==> src/rtl/apb_spi_ctrl_pkg.sv <==
`default_nettype none
// ============================================================================
// Module   : apb_spi_ctrl_pkg
// Brief    : Register offsets, register bit indices and sequencer state
//            encodings shared by the APB SPI controller.
// Revision : 1.0 - initial release
// ============================================================================
package apb_spi_ctrl_pkg;

    localparam int unsigned c_addr_txdata = 32'h0;
    localparam int unsigned c_addr_rxdata = 32'h4;
    localparam int unsigned c_addr_status = 32'h8;
    localparam int unsigned c_addr_ctrl   = 32'hC;

    localparam int unsigned c_st_tx_full  = 0;
    localparam int unsigned c_st_tx_empty = 1;
    localparam int unsigned c_st_rx_full  = 2;
    localparam int unsigned c_st_rx_empty = 3;
    localparam int unsigned c_st_busy     = 4;
    localparam int unsigned c_st_rx_ovf   = 5;

    localparam int unsigned c_ctrl_en    = 0;
    localparam int unsigned c_ctrl_ie_rx = 1;
    localparam int unsigned c_ctrl_ie_tx = 2;

    localparam logic [1:0] c_fsm_idle    = 2'd0;
    localparam logic [1:0] c_fsm_start   = 2'd1;
    localparam logic [1:0] c_fsm_wait_hi = 2'd2;
    localparam logic [1:0] c_fsm_wait_lo = 2'd3;

endpackage
`default_nettype wire

==> src/rtl/apb_spi_ctrl_sync_fifo.sv <==
`default_nettype none
// ============================================================================
// Module   : apb_spi_ctrl_sync_fifo
// Brief    : Single-clock FIFO; a full FIFO accepts a push only when it is
//            popped on the same cycle.
// Revision : 1.0 - initial release
// ============================================================================
module apb_spi_ctrl_sync_fifo #(
    parameter int WIDTH = 8,
    parameter int DEPTH = 4
) (
    input  logic                       clk_i,
    input  logic                       rst_i,
    input  logic                       i_push,
    input  logic [WIDTH-1:0]           i_data,
    input  logic                       i_pop,
    output logic                       o_full,
    output logic                       o_empty,
    output logic [WIDTH-1:0]           o_head,
    output logic [$clog2(DEPTH):0]     o_count
);

    localparam int c_aw = $clog2(DEPTH);
    localparam int c_cw = c_aw + 1;

    logic [WIDTH-1:0] r_mem [DEPTH];
    logic [c_aw-1:0]  r_wr_ptr;
    logic [c_aw-1:0]  r_rd_ptr;
    logic [c_cw-1:0]  r_count;
    logic             w_pop_ok;
    logic             w_push_ok;

    assign o_empty   = (r_count == '0);
    assign o_full    = (r_count == c_cw'(DEPTH));
    assign o_head    = r_mem[r_rd_ptr];
    assign o_count   = r_count;
    assign w_pop_ok  = i_pop & ~o_empty;
    assign w_push_ok = i_push & (~o_full | w_pop_ok);

    always_ff @(posedge clk_i) begin
        if (w_push_ok) begin
            r_mem[r_wr_ptr] <= i_data;
        end
    end

    // Pointers wrap naturally because DEPTH is a power of two.
    always_ff @(posedge clk_i) begin
        if (rst_i) begin
            r_wr_ptr <= '0;
            r_rd_ptr <= '0;
            r_count  <= '0;
        end else begin
            if (w_push_ok) r_wr_ptr <= r_wr_ptr + 1'b1;
            if (w_pop_ok)  r_rd_ptr <= r_rd_ptr + 1'b1;
            r_count <= r_count + c_cw'(w_push_ok) - c_cw'(w_pop_ok);
        end
    end

endmodule
`default_nettype wire

==> src/rtl/apb_spi_ctrl.sv <==
`default_nettype none
// ============================================================================
// Module   : apb_spi_ctrl
// Brief    : APB3 slave with TX/RX FIFOs and a frame sequencer driving an
//            8-bit CPOL=0/CPHA=0 SPI master.
// Revision : 1.0 - initial release
// ============================================================================
module apb_spi_ctrl
    import apb_spi_ctrl_pkg::*;
#(
    parameter int FIFO_DEPTH = 4,
    parameter int ADDR_W     = 4
) (
    input  logic              clk_i,
    input  logic              rst_i,
    input  logic              psel_i,
    input  logic              penable_i,
    input  logic              pwrite_i,
    input  logic [ADDR_W-1:0] paddr_bi,
    input  logic [31:0]       pwdata_bi,
    output logic [31:0]       prdata_bo,
    output logic              pready_o,
    output logic              pslverr_o,
    output logic              start_o,
    output logic [7:0]        tx_data_bo,
    input  logic              busy_i,
    input  logic [7:0]        rx_data_bi,
    output logic              irq_o
);

    localparam int c_cw = $clog2(FIFO_DEPTH) + 1;

    logic [1:0]      r_state;
    logic [1:0]      w_state_nxt;
    logic [2:0]      r_ctrl;
    logic            r_rx_ovf;
    logic [7:0]      r_tx_data;

    logic            w_access;
    logic            w_tx_push, w_tx_pop, w_tx_full, w_tx_empty;
    logic            w_rx_push, w_rx_pop, w_rx_full, w_rx_empty;
    logic [7:0]      w_tx_head, w_rx_head;
    logic [c_cw-1:0] w_tx_count, w_rx_count;
    logic            w_start;
    logic            w_ovf_clr, w_ctrl_we, w_err;
    logic [31:0]     w_rdata, w_status;
    logic            w_unused;

    assign w_unused = ^{pwdata_bi[31:8], pwdata_bi[4:3], w_tx_count, w_rx_count};
    assign w_access = psel_i & penable_i;

    apb_spi_ctrl_sync_fifo #(.WIDTH(8), .DEPTH(FIFO_DEPTH)) u_tx_fifo (
        .clk_i   (clk_i),
        .rst_i   (rst_i),
        .i_push  (w_tx_push),
        .i_data  (pwdata_bi[7:0]),
        .i_pop   (w_tx_pop),
        .o_full  (w_tx_full),
        .o_empty (w_tx_empty),
        .o_head  (w_tx_head),
        .o_count (w_tx_count)
    );

    apb_spi_ctrl_sync_fifo #(.WIDTH(8), .DEPTH(FIFO_DEPTH)) u_rx_fifo (
        .clk_i   (clk_i),
        .rst_i   (rst_i),
        .i_push  (w_rx_push),
        .i_data  (rx_data_bi),
        .i_pop   (w_rx_pop),
        .o_full  (w_rx_full),
        .o_empty (w_rx_empty),
        .o_head  (w_rx_head),
        .o_count (w_rx_count)
    );

    always_ff @(posedge clk_i) begin
        if (rst_i) r_state <= c_fsm_idle;
        else       r_state <= w_state_nxt;
    end

    always_comb begin
        w_state_nxt = r_state;
        case (r_state)
            c_fsm_idle:    if (r_ctrl[c_ctrl_en] && !w_tx_empty) w_state_nxt = c_fsm_start;
            c_fsm_start:   w_state_nxt = c_fsm_wait_hi;
            c_fsm_wait_hi: if (busy_i)  w_state_nxt = c_fsm_wait_lo;
            c_fsm_wait_lo: if (!busy_i) w_state_nxt = c_fsm_idle;
            default:       w_state_nxt = c_fsm_idle;
        endcase
    end

    always_comb begin
        w_tx_pop  = (r_state == c_fsm_idle) & r_ctrl[c_ctrl_en] & ~w_tx_empty;
        w_rx_push = (r_state == c_fsm_wait_lo) & ~busy_i;
        w_start   = (r_state == c_fsm_start);
    end

    always_ff @(posedge clk_i) begin
        if (rst_i)         r_tx_data <= '0;
        else if (w_tx_pop) r_tx_data <= w_tx_head;
    end

    always_comb begin
        w_status                = '0;
        w_status[c_st_tx_full]  = w_tx_full;
        w_status[c_st_tx_empty] = w_tx_empty;
        w_status[c_st_rx_full]  = w_rx_full;
        w_status[c_st_rx_empty] = w_rx_empty;
        w_status[c_st_busy]     = (r_state != c_fsm_idle);
        w_status[c_st_rx_ovf]   = r_rx_ovf;
    end

    // Decode drives prdata/pslverr throughout the transfer; state only
    // changes on the access phase.
    always_comb begin
        w_rdata   = '0;
        w_err     = 1'b0;
        w_tx_push = 1'b0;
        w_rx_pop  = 1'b0;
        w_ovf_clr = 1'b0;
        w_ctrl_we = 1'b0;
        if (psel_i) begin
            if (paddr_bi == ADDR_W'(c_addr_txdata)) begin
                if (pwrite_i) begin
                    w_err     = w_tx_full & ~w_tx_pop;
                    w_tx_push = w_access & ~w_err;
                end else begin
                    w_err = 1'b1;
                end
            end else if (paddr_bi == ADDR_W'(c_addr_rxdata)) begin
                if (pwrite_i || w_rx_empty) begin
                    w_err = 1'b1;
                end else begin
                    w_rdata  = {24'b0, w_rx_head};
                    w_rx_pop = w_access;
                end
            end else if (paddr_bi == ADDR_W'(c_addr_status)) begin
                if (pwrite_i) w_ovf_clr = w_access & pwdata_bi[c_st_rx_ovf];
                else          w_rdata   = w_status;
            end else if (paddr_bi == ADDR_W'(c_addr_ctrl)) begin
                if (pwrite_i) w_ctrl_we = w_access;
                else          w_rdata   = {29'b0, r_ctrl};
            end else begin
                w_err = 1'b1;
            end
        end
    end

    // A fresh overflow wins over a simultaneous software clear.
    always_ff @(posedge clk_i) begin
        if (rst_i) begin
            r_ctrl   <= '0;
            r_rx_ovf <= 1'b0;
        end else begin
            if (w_ctrl_we) r_ctrl <= pwdata_bi[2:0];
            if (w_rx_push && w_rx_full && !w_rx_pop) r_rx_ovf <= 1'b1;
            else if (w_ovf_clr)                      r_rx_ovf <= 1'b0;
        end
    end

    assign prdata_bo  = w_rdata;
    assign pslverr_o  = w_err;
    assign pready_o   = 1'b1;
    assign start_o    = w_start;
    assign tx_data_bo = r_tx_data;
    assign irq_o      = (~w_rx_empty & r_ctrl[c_ctrl_ie_rx]) | (w_tx_empty & r_ctrl[c_ctrl_ie_tx]);

endmodule
`default_nettype wire
==> config.mk <==
export PLATFORM = asap7
export DESIGN_NAME = apb_spi_ctrl
export DESIGN_NICKNAME = d
export VERILOG_FILES = /design/src/rtl/apb_spi_ctrl_pkg.sv /design/src/rtl/apb_spi_ctrl_sync_fifo.sv /design/src/rtl/apb_spi_ctrl.sv
export SDC_FILE = /design/constraint.sdc
export NUM_CORES = 1
export LEC_CHECK = 0
export BUFFER_PORTS_ARGS = -buffer_cell BUFx2_ASAP7_75t_R
export CAP_MARGIN = 20
export CORE_MARGIN = 1
export CORE_UTILIZATION = 60
export CORNER = WC
export CTS_CLUSTER_SIZE = 10
export DETAILED_ROUTE_END_ITERATION = 16
export GPL_TIMING_DRIVEN = 1
export HOLD_SLACK_MARGIN = 6.0
export PLACE_DENSITY = 0.85
export SYNTH_ARGS = -nofsm -noshare
export SYNTH_HDL_FRONTEND = slang
export SYNTH_SLANG_ARGS = --single-unit
==> constraint.sdc <==
# times in ps, capacitances in fF
create_clock -name clk_i -period 860 [get_ports clk_i]
set_clock_uncertainty 10 [all_clocks]
set_input_delay 86 -clock clk_i [delete_from_list [all_inputs] [get_ports clk_i]]
set_output_delay 86 -clock clk_i [all_outputs]
set_load 0.5 [all_outputs]
==> results.toml, run 1 <==
[pwr]
leakagePower_nw = 970.5
irDropWorstVdd_mv = 1.506
powerDensity_mw_per_mm2 = 2282
power.total_mw = 0.1746

[finish]
fill_cells = 624
num_antenna_cells = 0
syn2layout_area_growth_pct = 2.682
final_layout_size_suffix_gt1_frac = 0.2694
fin_nets = 652

[outcome]
status = "completed"

[placement]
globalplace.congestion = 0.5652
io_buffers = 44
dp_hpwl_um = 1004

[global_route]
grt_pass1_wl_um = 2244
grt.m2_usage = 0.2353
grt_use_m4 = 0.02689
grt_overflow = 0
grt_pass1_vias = 4752
top_usage_layer = "M2"
grtUsageTotal = 0.09855
m3_usage = 0.1866
grt_max_degree = 34

[logic_synthesis]
syn_avg_cell_area_um2 = 0.1248
ys_top_cells_by_area = "DFFHQNx1 37%, NAND2x1 8.3%, BUFx2 6.6%, OAI22x1 6.3%, OA211x2 6.0%"
yosysTopAreaCell = "DFFHQNx1"
yosysMostFrequentCell = "DFFHQNx1"
synthArstFlopShare = 0
yosys_warnings = 1
synth_top_flop_cell = "DFFHQNx1"
synth_top_area_frac = 0.3680
synthTopCellsByCount = "94 x DFFHQNx1, 75 x INVx1, 71 x NAND2x1, 67 x BUFx2, 38 x OA211x2"
synth_area_um2 = 74.49
synth_cell_types = 40
ys_seq_area_frac = 0.3680
synth_seq_cells = 94
synth_cells = 597

[timing]
setup-tns-final_ps = 0
slew_headroom = 0.2750
fin_crit_ps = 598.0
post-route-period-util = 0.6954
rsz0062_at_grt = "no"
setup_viol = 0
finalHoldViolCount = 0
timing.fmax_mhz = 1672
finalMaxSlewViolations = 0
tightest_slew_ps = 232.0

[critical_path]
cpPeakStageDelay_ps = 186
cp_max_fo = 32
start_kind = "flop"
crit_slowest_cell = "DFFHQNx2"
path_delay_family = "flip-flops"
worst_setup_path_end_kind = "primary output"
crit_arrival_ps = 502
path_cells = "NAND2x1 > OA211x2 > AO21x1 > AO22x1 > BUFx2"
worstSetupPathType = "reg -> out"
crit_required_ps = 764
worst-path-buf-inv = 1

[clocking]
ctsHoldBuffers = 0
cts_buffer_depth = 2
cts_resized = 0
numCtsBuffers = 9
insertion_delay_ps = 99
cts_tree = "done"
post-cts-setup-buffers = 0
clock-sinks = 94
clk_pin_slew_ps = 47
cts_root_buf = "BUFx4"
htree_levels = 3

[drt]
drc_errors = 0
vias_per_cell = 7.612
wirelength_um = 1388
dr_total_vias = 5214
antenna_left = 0
drt-initial-drc-count = 143
wl_per_cell_um = 2.026
dr.pass1.iters = 4

[floorplanning]
dieWidth_um = 13.14
start_util = 0.6230
die-area_um2 = 172.7
rows = 40
fp.dieH_um = 13.14
io-pin-count = 94
core_region_area_um2 = 119.6

[hold_path]
hold_class = "in -> reg"

[job]
max_cap_viol_count = 0
cells in the final DEF, fill, tap and decap left out, drive strengths merged, types with 2 or more instances in the layout:
| master | count |
|---|---|
| AND2 | 11 |
| AND3 | 13 |
| AND4 | 7 |
| AND5 | 10 |
| AO21 | 23 |
| AO22 | 3 |
| AO32 | 5 |
| AOI21 | 10 |
| AOI211 | 2 |
| BUF | 57 |
| DFFHQN | 94 |
| FA | 2 |
| INV | 81 |
| NAND2 | 71 |
| NOR2 | 19 |
| OA21 | 31 |
| OA211 | 38 |
| OAI21 | 2 |
| OAI22 | 32 |
| OR2 | 4 |
| OR3 | 19 |
| OR4 | 23 |
| OR5 | 9 |
| TIELO | 24 |
| XNOR2 | 5 |
sequential cells by signal, indices dropped and copies added, names as in the netlist, named ones only:
name	cells
u_tx_fifo.o_count	3
u_tx_fifo.r_rd_ptr	2
u_rx_fifo.r_rd_ptr	2
u_rx_fifo.r_wr_ptr	2
u_tx_fifo.r_wr_ptr	2
u_tx_fifo.r_mem	32
r_rx_ovf	1
u_rx_fifo.o_count	3
u_rx_fifo.r_mem	32
r_ctrl	3
r_state	2
tx_data_bo	8
kinds of logic after synthesis:
family | synth area share
simple gates | 0.2370
flops | 0.3680
other cells | 0.001174
fa+ha+maj | 0.005481
buf+inv | 0.1343
xor+xnor | 0.01292
compound gates | 0.2411
per-stage QoR:
step / setup WS (ps) / instance area [µm²] / utilization / hold WS, ps / instances
floorplan: 316.7 / 75.50 / - / 64.43 / 620
global placement: 288.1 / 74.65 / 0.6244 / 66.36 / 669
detailed placement: 281.5 / 74.65 / 0.6244 / 67.51 / 669
CTS: 265.4 / 76.49 / 0.6398 / 11.07 / 685
global route: 247.0 / 76.49 / 0.6398 / 8.029 / 685
finish: 262.0 / 76.49 / 0.6398 / 12.02 / 685
worst reg2reg max path: cells and delay by family (launching register included):
family | cells | stage delay (ps)
AO/OA/AOI/OAI | 3 | 205
buffers and inverters | 1 | 99
flip-flops | 1 | 121
AND/OR/NAND/NOR | 1 | 120
cell type report:
class	count	area, µm²	share of cell area
inverters	75	3.281	0.04289
well taps	80	2.333	0.03050
tie cells	25	1.094	0.01430
repair buffers	48	3.499	0.04575
flip-flops and latches	94	27.44	0.3587
clock buffers	9	0.9185	0.01201
multi-input cells	347	37.00	0.4838
clock inverters	7	0.9185	0.01201
layer usage:
metal,up-vias,wire (µm)
M7,-,0
M5,0,40
M4,45,180
M2,2748,512
M6,0,0
M1,2008,-
M3,413,655
final timing paths:
check / startpoint / to / slack (ps) / depth (start not counted)
min reg2reg: u_rx_fifo.r_mem[3][2]$_DFFE_PP_ / u_rx_fifo.r_mem[3][2]$_DFFE_PP_ / 67 / 1
max: flop / prdata_bo[0] / 262 / 5
max reg2reg: u_rx_fifo.o_count[1]$_SDFF_PP0_ / u_rx_fifo.r_mem[3][4]$_DFFE_PP_ / 280 / 5
min: rst_i / u_tx_fifo.r_rd_ptr[1]$_SDFFE_PP0P_ / 12 / 2
power breakdown:
part | internal [mW] | total (mW) | switching, mW
clock | 0.0191 | 0.0570 | 0.0378
combinational | 0.00559 | 0.0121 | 0.00586
sequential | 0.103 | 0.105 | 0.00181
total | 0.128 | 0.175 | 0.0455
No activity file was read; power rests on OpenSTA's default activity.
==> run 2: changes to the inputs <==
--- a/config.mk
+++ b/config.mk
@@ -5,16 +5,17 @@
 export SDC_FILE = /design/constraint.sdc
 export NUM_CORES = 1
 export LEC_CHECK = 0
+export ABC_AREA = 1
 export BUFFER_PORTS_ARGS = -buffer_cell BUFx2_ASAP7_75t_R
 export CAP_MARGIN = 20
 export CORE_MARGIN = 1
-export CORE_UTILIZATION = 60
+export CORE_UTILIZATION = 57
 export CORNER = WC
 export CTS_CLUSTER_SIZE = 10
 export DETAILED_ROUTE_END_ITERATION = 16
 export GPL_TIMING_DRIVEN = 1
 export HOLD_SLACK_MARGIN = 6.0
-export PLACE_DENSITY = 0.85
+export PLACE_DENSITY = 0.82
 export SYNTH_ARGS = -nofsm -noshare
 export SYNTH_HDL_FRONTEND = slang
 export SYNTH_SLANG_ARGS = --single-unit
==> constraint.sdc (replaced) <==
# times in ps, capacitances in fF
create_clock -name clk_i -period 600 [get_ports clk_i]
set_clock_uncertainty 10 [all_clocks]
set_input_delay 60 -clock clk_i [delete_from_list [all_inputs] [get_ports clk_i]]
set_output_delay 60 -clock clk_i [all_outputs]
set_load 0.5 [all_outputs]
==> run 2 against run 1 <==
Non-clock buffer count is 22 higher. Register-to-register slack worse by 150 ps. Worst hold slack worse by 2.8 ps. Largest cell class unchanged. Sequential cell count stayed put. Critical path type unchanged. Largest power group unchanged. Combinational power is 100% higher.
==> results.toml, run 2 <==
[logic_synthesis]
synth_top_area_frac = 0.3751
synth_cells = 597
synthArstFlopShare = 0
syn_avg_cell_area_um2 = 0.1224
yosysTopAreaCell = "DFFHQNx1"
yosys_warnings = 1
ys_top_cells_by_area = "DFFHQNx1 38%, OAI21x1 19%, INVx1 6.1%, AO21x1 6.0%, NAND2x1 4.8%"
ys_seq_area_frac = 0.3751
synth_area_um2 = 73.08
synthTopCellsByCount = "118 x OAI21x1, 102 x INVx1, 94 x DFFHQNx1, 50 x AO21x1, 43 x BUFx2"
synth_seq_cells = 94
synth_cell_types = 32
yosysMostFrequentCell = "OAI21x1"
synth_top_flop_cell = "DFFHQNx1"

[placement]
io_buffers = 44
dp_worst_setup_slack_ps = 138.0
dpl_cell_area_um2 = 76.08
globalplace.congestion = 0.5161
dp_hpwl_um = 993.5

[floorplanning]
rows = 41
start_util = 0.5849
core_region_area_um2 = 124.9
dieWidth_um = 13.32
fp.dieH_um = 13.32
io-pin-count = 94
die-area_um2 = 177.5

[clocking]
cts_resized = 0
insertion_delay_ps = 97
htree_levels = 3
cts_tree = "done"
cts_buffer_depth = 2
cts_root_buf = "BUFx4"
clk_pin_slew_ps = 42
clock-sinks = 94
numCtsBuffers = 9

[outcome]
status = "completed"

[global_route]
grt_pass1_vias = 4773
grtUsageTotal = 0.09462
grt_overflow = 0
grt_pass1_wl_um = 2172
grt_max_degree = 19

[finish]
fin_area_um2 = 78.97
layout_commonest_cell = "OAI21x1"
fin_nets = 699
num_antenna_cells = 0
layout_common_cells = "118 x OAI21x1, 102 x INVx1, 94 x DFFHQNx1, 71 x BUFx2, 50 x AO21x1"
syn2layout_area_growth_pct = 8.061
final_layout_size_suffix_gt1_frac = 0.2308

[timing]
setup-tns-final_ps = 0
rsz0062_at_grt = "no"
post-route-period-util = 0.9083
timing.fmax_mhz = 1835
hold_ws_ps = 9.251
finalMaxSlewViolations = 0
finalHoldViolCount = 0
layout_setup_ws_ps = 55.02
tightest_slew_ps = 179.0
setup_viol = 0
fin_crit_ps = 545.0
slew_headroom = 0.4407

[drt]
drt-initial-drc-count = 110
drc_errors = 0
dr_wl_m3_um = 706
dr.pass1.iters = 2
dr_total_vias = 4938
vias_per_cell = 6.746
antenna_left = 0
routedLengthm2_um = 438
wirelength_um = 1318
m4_length_um = 115
wl_per_cell_um = 1.801

[job]
max_cap_viol_count = 0

[pwr]
p_clk_frac = 0.331
combPwrFrac = 0.093
powerDensity_mw_per_mm2 = 3300
irDropWorstVdd_mv = 2.285
p_sw_mw = 0.06131
seqPwrFrac = 0.576
swShare = 0.2353
leakagePower_nw = 1012
internal_power_mw = 0.1983

[critical_path]
cp_max_fo = 8
worstSetupPathType = "reg -> out"
worst_setup_path_end_kind = "primary output"
crit_arrival_ps = 475
start_kind = "flop"
crit_required_ps = 530

[hold_path]
hold_class = "in -> reg"
run 2: changes by cell type after synthesis, sizes merged, moves of 23 or more:
cell	before	now
OAI21	2	118
OAI22	32	0
INV	75	104
NAND2	71	45
BUF	79	54
AO21	23	50
OA211	38	3
OR4	23	0
run 2: cells by family after synthesis:
kind of cell             count (synthesis)  synth area share
flip-flops                              94            0.3751
XOR/XNOR                                 7           0.01536
AND/OR/NAND/NOR                        110            0.1449
other                                    2          0.001197
adder cells (fa/ha/maj)                  2          0.005587
buffers and inverters                  158            0.1219
AO/OA/AOI/OAI                          224            0.3360
run 2: repair_timing:
item / CTS / global route
setup buffers: 0 / 0
hold endpoints to repair: 54 / 1
hold buffers: 15 / 1
run 2: metrics by stage:
step	cells	util	power [mW]
global route	732	0.6320	0.2671
CTS	731	0.6315	0.2607
global placement	702	0.6089	0.1786
detailed placement	702	0.6089	0.1791
finish	732	0.6320	0.2606
floorplan	620	-	0.1767
run 2: metal layers:
metal	global-route usage	vias to the layer above	part of all wire
M6	0	0	0
M7	0	-	0
M1	-	1976	-
M2	0.1922	2641	0.33
M3	0.2108	249	0.54
M5	0.03363	2	0.044
M4	0.02215	70	0.087
run 2: worst paths after layout:
path / start / end / slack [ps] / depth (start not counted)
max reg2reg: r_state[0]$_SDFFE_PP0P_ / tx_data_bo[7]$_SDFFE_PP0P_ / 128 / 7
max: u_rx_fifo.o_count[1]$_SDFF_PP0_ / prdata_bo[5] / 55 / 7
min reg2reg: u_rx_fifo.r_rd_ptr[1]$_SDFFE_PP0P_ / flop / 79 / 1
min: pwdata_bi[5] / u_tx_fifo.r_mem[2][5]$_DFFE_PP_ / 9 / 3
run 2: layout make-up:
type	count	area, µm²
fill	669	45.97
tap	82	2.391
clock inverter	2	0.1750
sequential	94	27.41
tie	25	1.094
inverter	104	4.578
timing repair buffer	70	5.103
clock buffer	12	1.545
multi-input combinational	343	36.67
run 2: power by group through the flow:
| stage | clock [mW] | sequential [mW] | combinational, mW |
|---|---|---|---|
| floorplan | 0 | 0.156 | 0.0205 |
| global placement | 0 | 0.156 | 0.0223 |
| detailed placement | 0 | 0.156 | 0.0228 |
| CTS | 0.0865 | 0.150 | 0.0241 |
| global route | 0.0912 | 0.150 | 0.0257 |
| finish | 0.0863 | 0.150 | 0.0242 |
run 2: critical path, cell delays in order (launching register included):
cell      delay [ps]
DFFHQNx1         112
NAND2x1           47
OAI21x1           30
INVx1             30
NAND2x1           24
NOR2x1            52
AO32x1            54
BUFx2             29
==> run 3: changes to the inputs <==
--- a/config.mk
+++ b/config.mk
@@ -5,13 +5,12 @@
 export SDC_FILE = /design/constraint.sdc
 export NUM_CORES = 1
 export LEC_CHECK = 0
-export ABC_AREA = 1
-export BUFFER_PORTS_ARGS = -buffer_cell BUFx2_ASAP7_75t_R
+export BUFFER_PORTS_ARGS = -buffer_cell BUFx3_ASAP7_75t_R
 export CAP_MARGIN = 20
 export CORE_MARGIN = 1
 export CORE_UTILIZATION = 57
 export CORNER = WC
-export CTS_CLUSTER_SIZE = 10
+export CTS_CLUSTER_SIZE = 14
 export DETAILED_ROUTE_END_ITERATION = 16
 export GPL_TIMING_DRIVEN = 1
 export HOLD_SLACK_MARGIN = 6.0
==> run 3 against run 2 <==
Critical path depth shrank 2. Count of clock-buffer cells in the layout unchanged. Die area increased by 1.6%. Cell area down 0.89%. Global-route usage grew 0.14 points. Worst hold slack better by 4.8 ps. Via count increased by 4.4%. Worst setup slack worse by 19 ps. Critical path type unchanged. Critical endpoint is now prdata_bo[4]. Largest power group unchanged.
==> results.toml, run 3 (synthesis gave the netlist of run 1 again) <==
[finish]
layout_common_cells = "92 x DFFHQNx1, 75 x INVx1, 71 x NAND2x1, 44 x BUFx3, 38 x OA211x2"
stdcell_count = 704
final_layout_size_suffix_gt1_frac = 0.2871
fill_cells = 649
fin_area_um2 = 78.27
num_antenna_cells = 0
fin_nets = 667
layout_commonest_cell = "DFFHQNx1"
syn2layout_area_growth_pct = 5.070

[global_route]
grt_pass1_vias = 4875
grt_overflow = 0
grtUsageTotal = 0.09602
grt_pass1_wl_um = 2249
grt_max_degree = 34

[clocking]
htree_levels = 3
insertion_delay_ps = 97
ctsHoldBuffers = 13
clock-sinks = 94
cts_root_buf = "BUFx4"
post-cts-setup-buffers = 0
clk_pin_slew_ps = 42
cts_buffer_depth = 2
numCtsBuffers = 9
cts_tree = "done"
cts_resized = 0

[critical_path]
start_kind = "flop"
r2r_slack_ps = 93
cp_max_fo = 32
worst_setup_path_end_kind = "primary output"
path_delay_family = "flip-flops"
worstSetupPathType = "reg -> out"
r2r-start = "u_rx_fifo.o_count[1]$_SDFF_PP0_"
path_cells = "NAND2x1 > OA211x2 > AO21x1 > AO32x1 > BUFx3"
cpPeakStageDelay_ps = 187
worst-path-buf-inv = 1
crit_required_ps = 530
crit_slowest_cell = "DFFHQNx2"
crit_arrival_ps = 494

[pwr]
leakagePower_nw = 1023
swShare = 0.2399
p_sw_mw = 0.06095
powerDensity_mw_per_mm2 = 3245
power.total_mw = 0.2540
p_clk_frac = 0.330
seqPwrFrac = 0.595
internal_power_mw = 0.1920
combPwrFrac = 0.075
irDropWorstVdd_mv = 1.273

[timing]
finalMaxSlewViolations = 0
rsz0062_at_grt = "no"
finalHoldViolCount = 0
setup_viol = 0
slew_headroom = 0.3163
tightest_slew_ps = 218.8
fin_crit_ps = 564.0
setup-tns-final_ps = 0
timing.fmax_mhz = 1773
post-route-period-util = 0.9401

[drt]
antenna_left = 0
wirelength_um = 1393
drc_errors = 0
drt-initial-drc-count = 192
dr_wl_m3_um = 662
dr_total_vias = 5157
highest_layer = "M5"
vias_per_cell = 7.325
wl_per_cell_um = 1.979
routedLengthm2_um = 518
m4_length_um = 167
dr.pass1.iters = 6

[floorplanning]
rows = 42
start_util = 0.5765
die-area_um2 = 180.4
io-pin-count = 94
dieWidth_um = 13.43
core_region_area_um2 = 129.2
fp.dieH_um = 13.43

[placement]
globalplace.congestion = 0.5289
io_buffers = 44
dpl_cell_area_um2 = 75.63
dp_hpwl_um = 997.6
dp_cells = 675

[job]
max_cap_viol_count = 0

[hold_path]
hold_class = "in -> reg"
hp-start = "busy_i"

[outcome]
status = "completed"
-- run 3: cell count changes in the layout (fill, tap and decap cells not counted), sizes merged, moves of 23 or more --
cell,previous run,this run
OA211,3,38
AO21,50,23
OAI21,118,2
OAI22,0,32
INV,106,79
NAND2,45,71
OR4,0,23
-- run 3: metal layers --
layer / GRT usage / vias up
M3: 0.1886 / 366
M6: 0 / 0
M4: 0.03217 / 50
M7: 0 / -
M1: - / 2038
M5: 0.03248 / 0
M2: 0.2165 / 2703
-- run 3: area by class of cell --
class	instances	area [µm²]	area share
Clock inverter	4	0.3353	0.004285
Sequential cell	94	27.44	0.3506
Timing Repair Buffer	63	5.307	0.06781
Clock buffer	12	1.356	0.01732
Tie cell	25	1.094	0.01397
Tap cell	84	2.449	0.03130
Multi-Input combinational cell	347	37.00	0.4728
Inverter	75	3.281	0.04192
-- run 3: final timing paths --
check | end | cells after the start
worst min-delay path | r_state[0]$_SDFFE_PP0P_ | 3
worst max register to register | u_rx_fifo.r_mem[3][6]$_DFFE_PP_ | 6
worst min register to register | u_rx_fifo.r_mem[0][1]$_DFFE_PP_ | 1
worst max-delay path | prdata_bo[4] | 5
-- run 3: power by group through the flow --
stage / logic [mW] / clock network (mW) / registers [mW]
after CTS: 0.0189 / 0.0843 / 0.151
after floorplan: 0.0139 / 0 / 0.157
after detailed placement: 0.0177 / 0 / 0.157
after global placement: 0.0174 / 0 / 0.157
final: 0.0191 / 0.0838 / 0.151
after global routing: 0.0201 / 0.0889 / 0.151
-- run 3: tightest hold or removal path: stages --
cell and delay, ps:
BUFx3 24, AND2x2 28, OA21x2 34
-- run 3: metrics by stage --
| step | hold slack [ps] | util | setup slack [ps] |
|---|---|---|---|
| finish | 14.02 | 0.6057 | 35.95 |
| global route | 6.797 | 0.6057 | 16.84 |
| CTS | 11.36 | 0.6057 | 37.15 |
| detailed placement | 67.40 | 0.5853 | 94.26 |
| global placement | 66.59 | 0.5853 | 95.76 |
| floorplan | 64.10 | - | 56.72 |
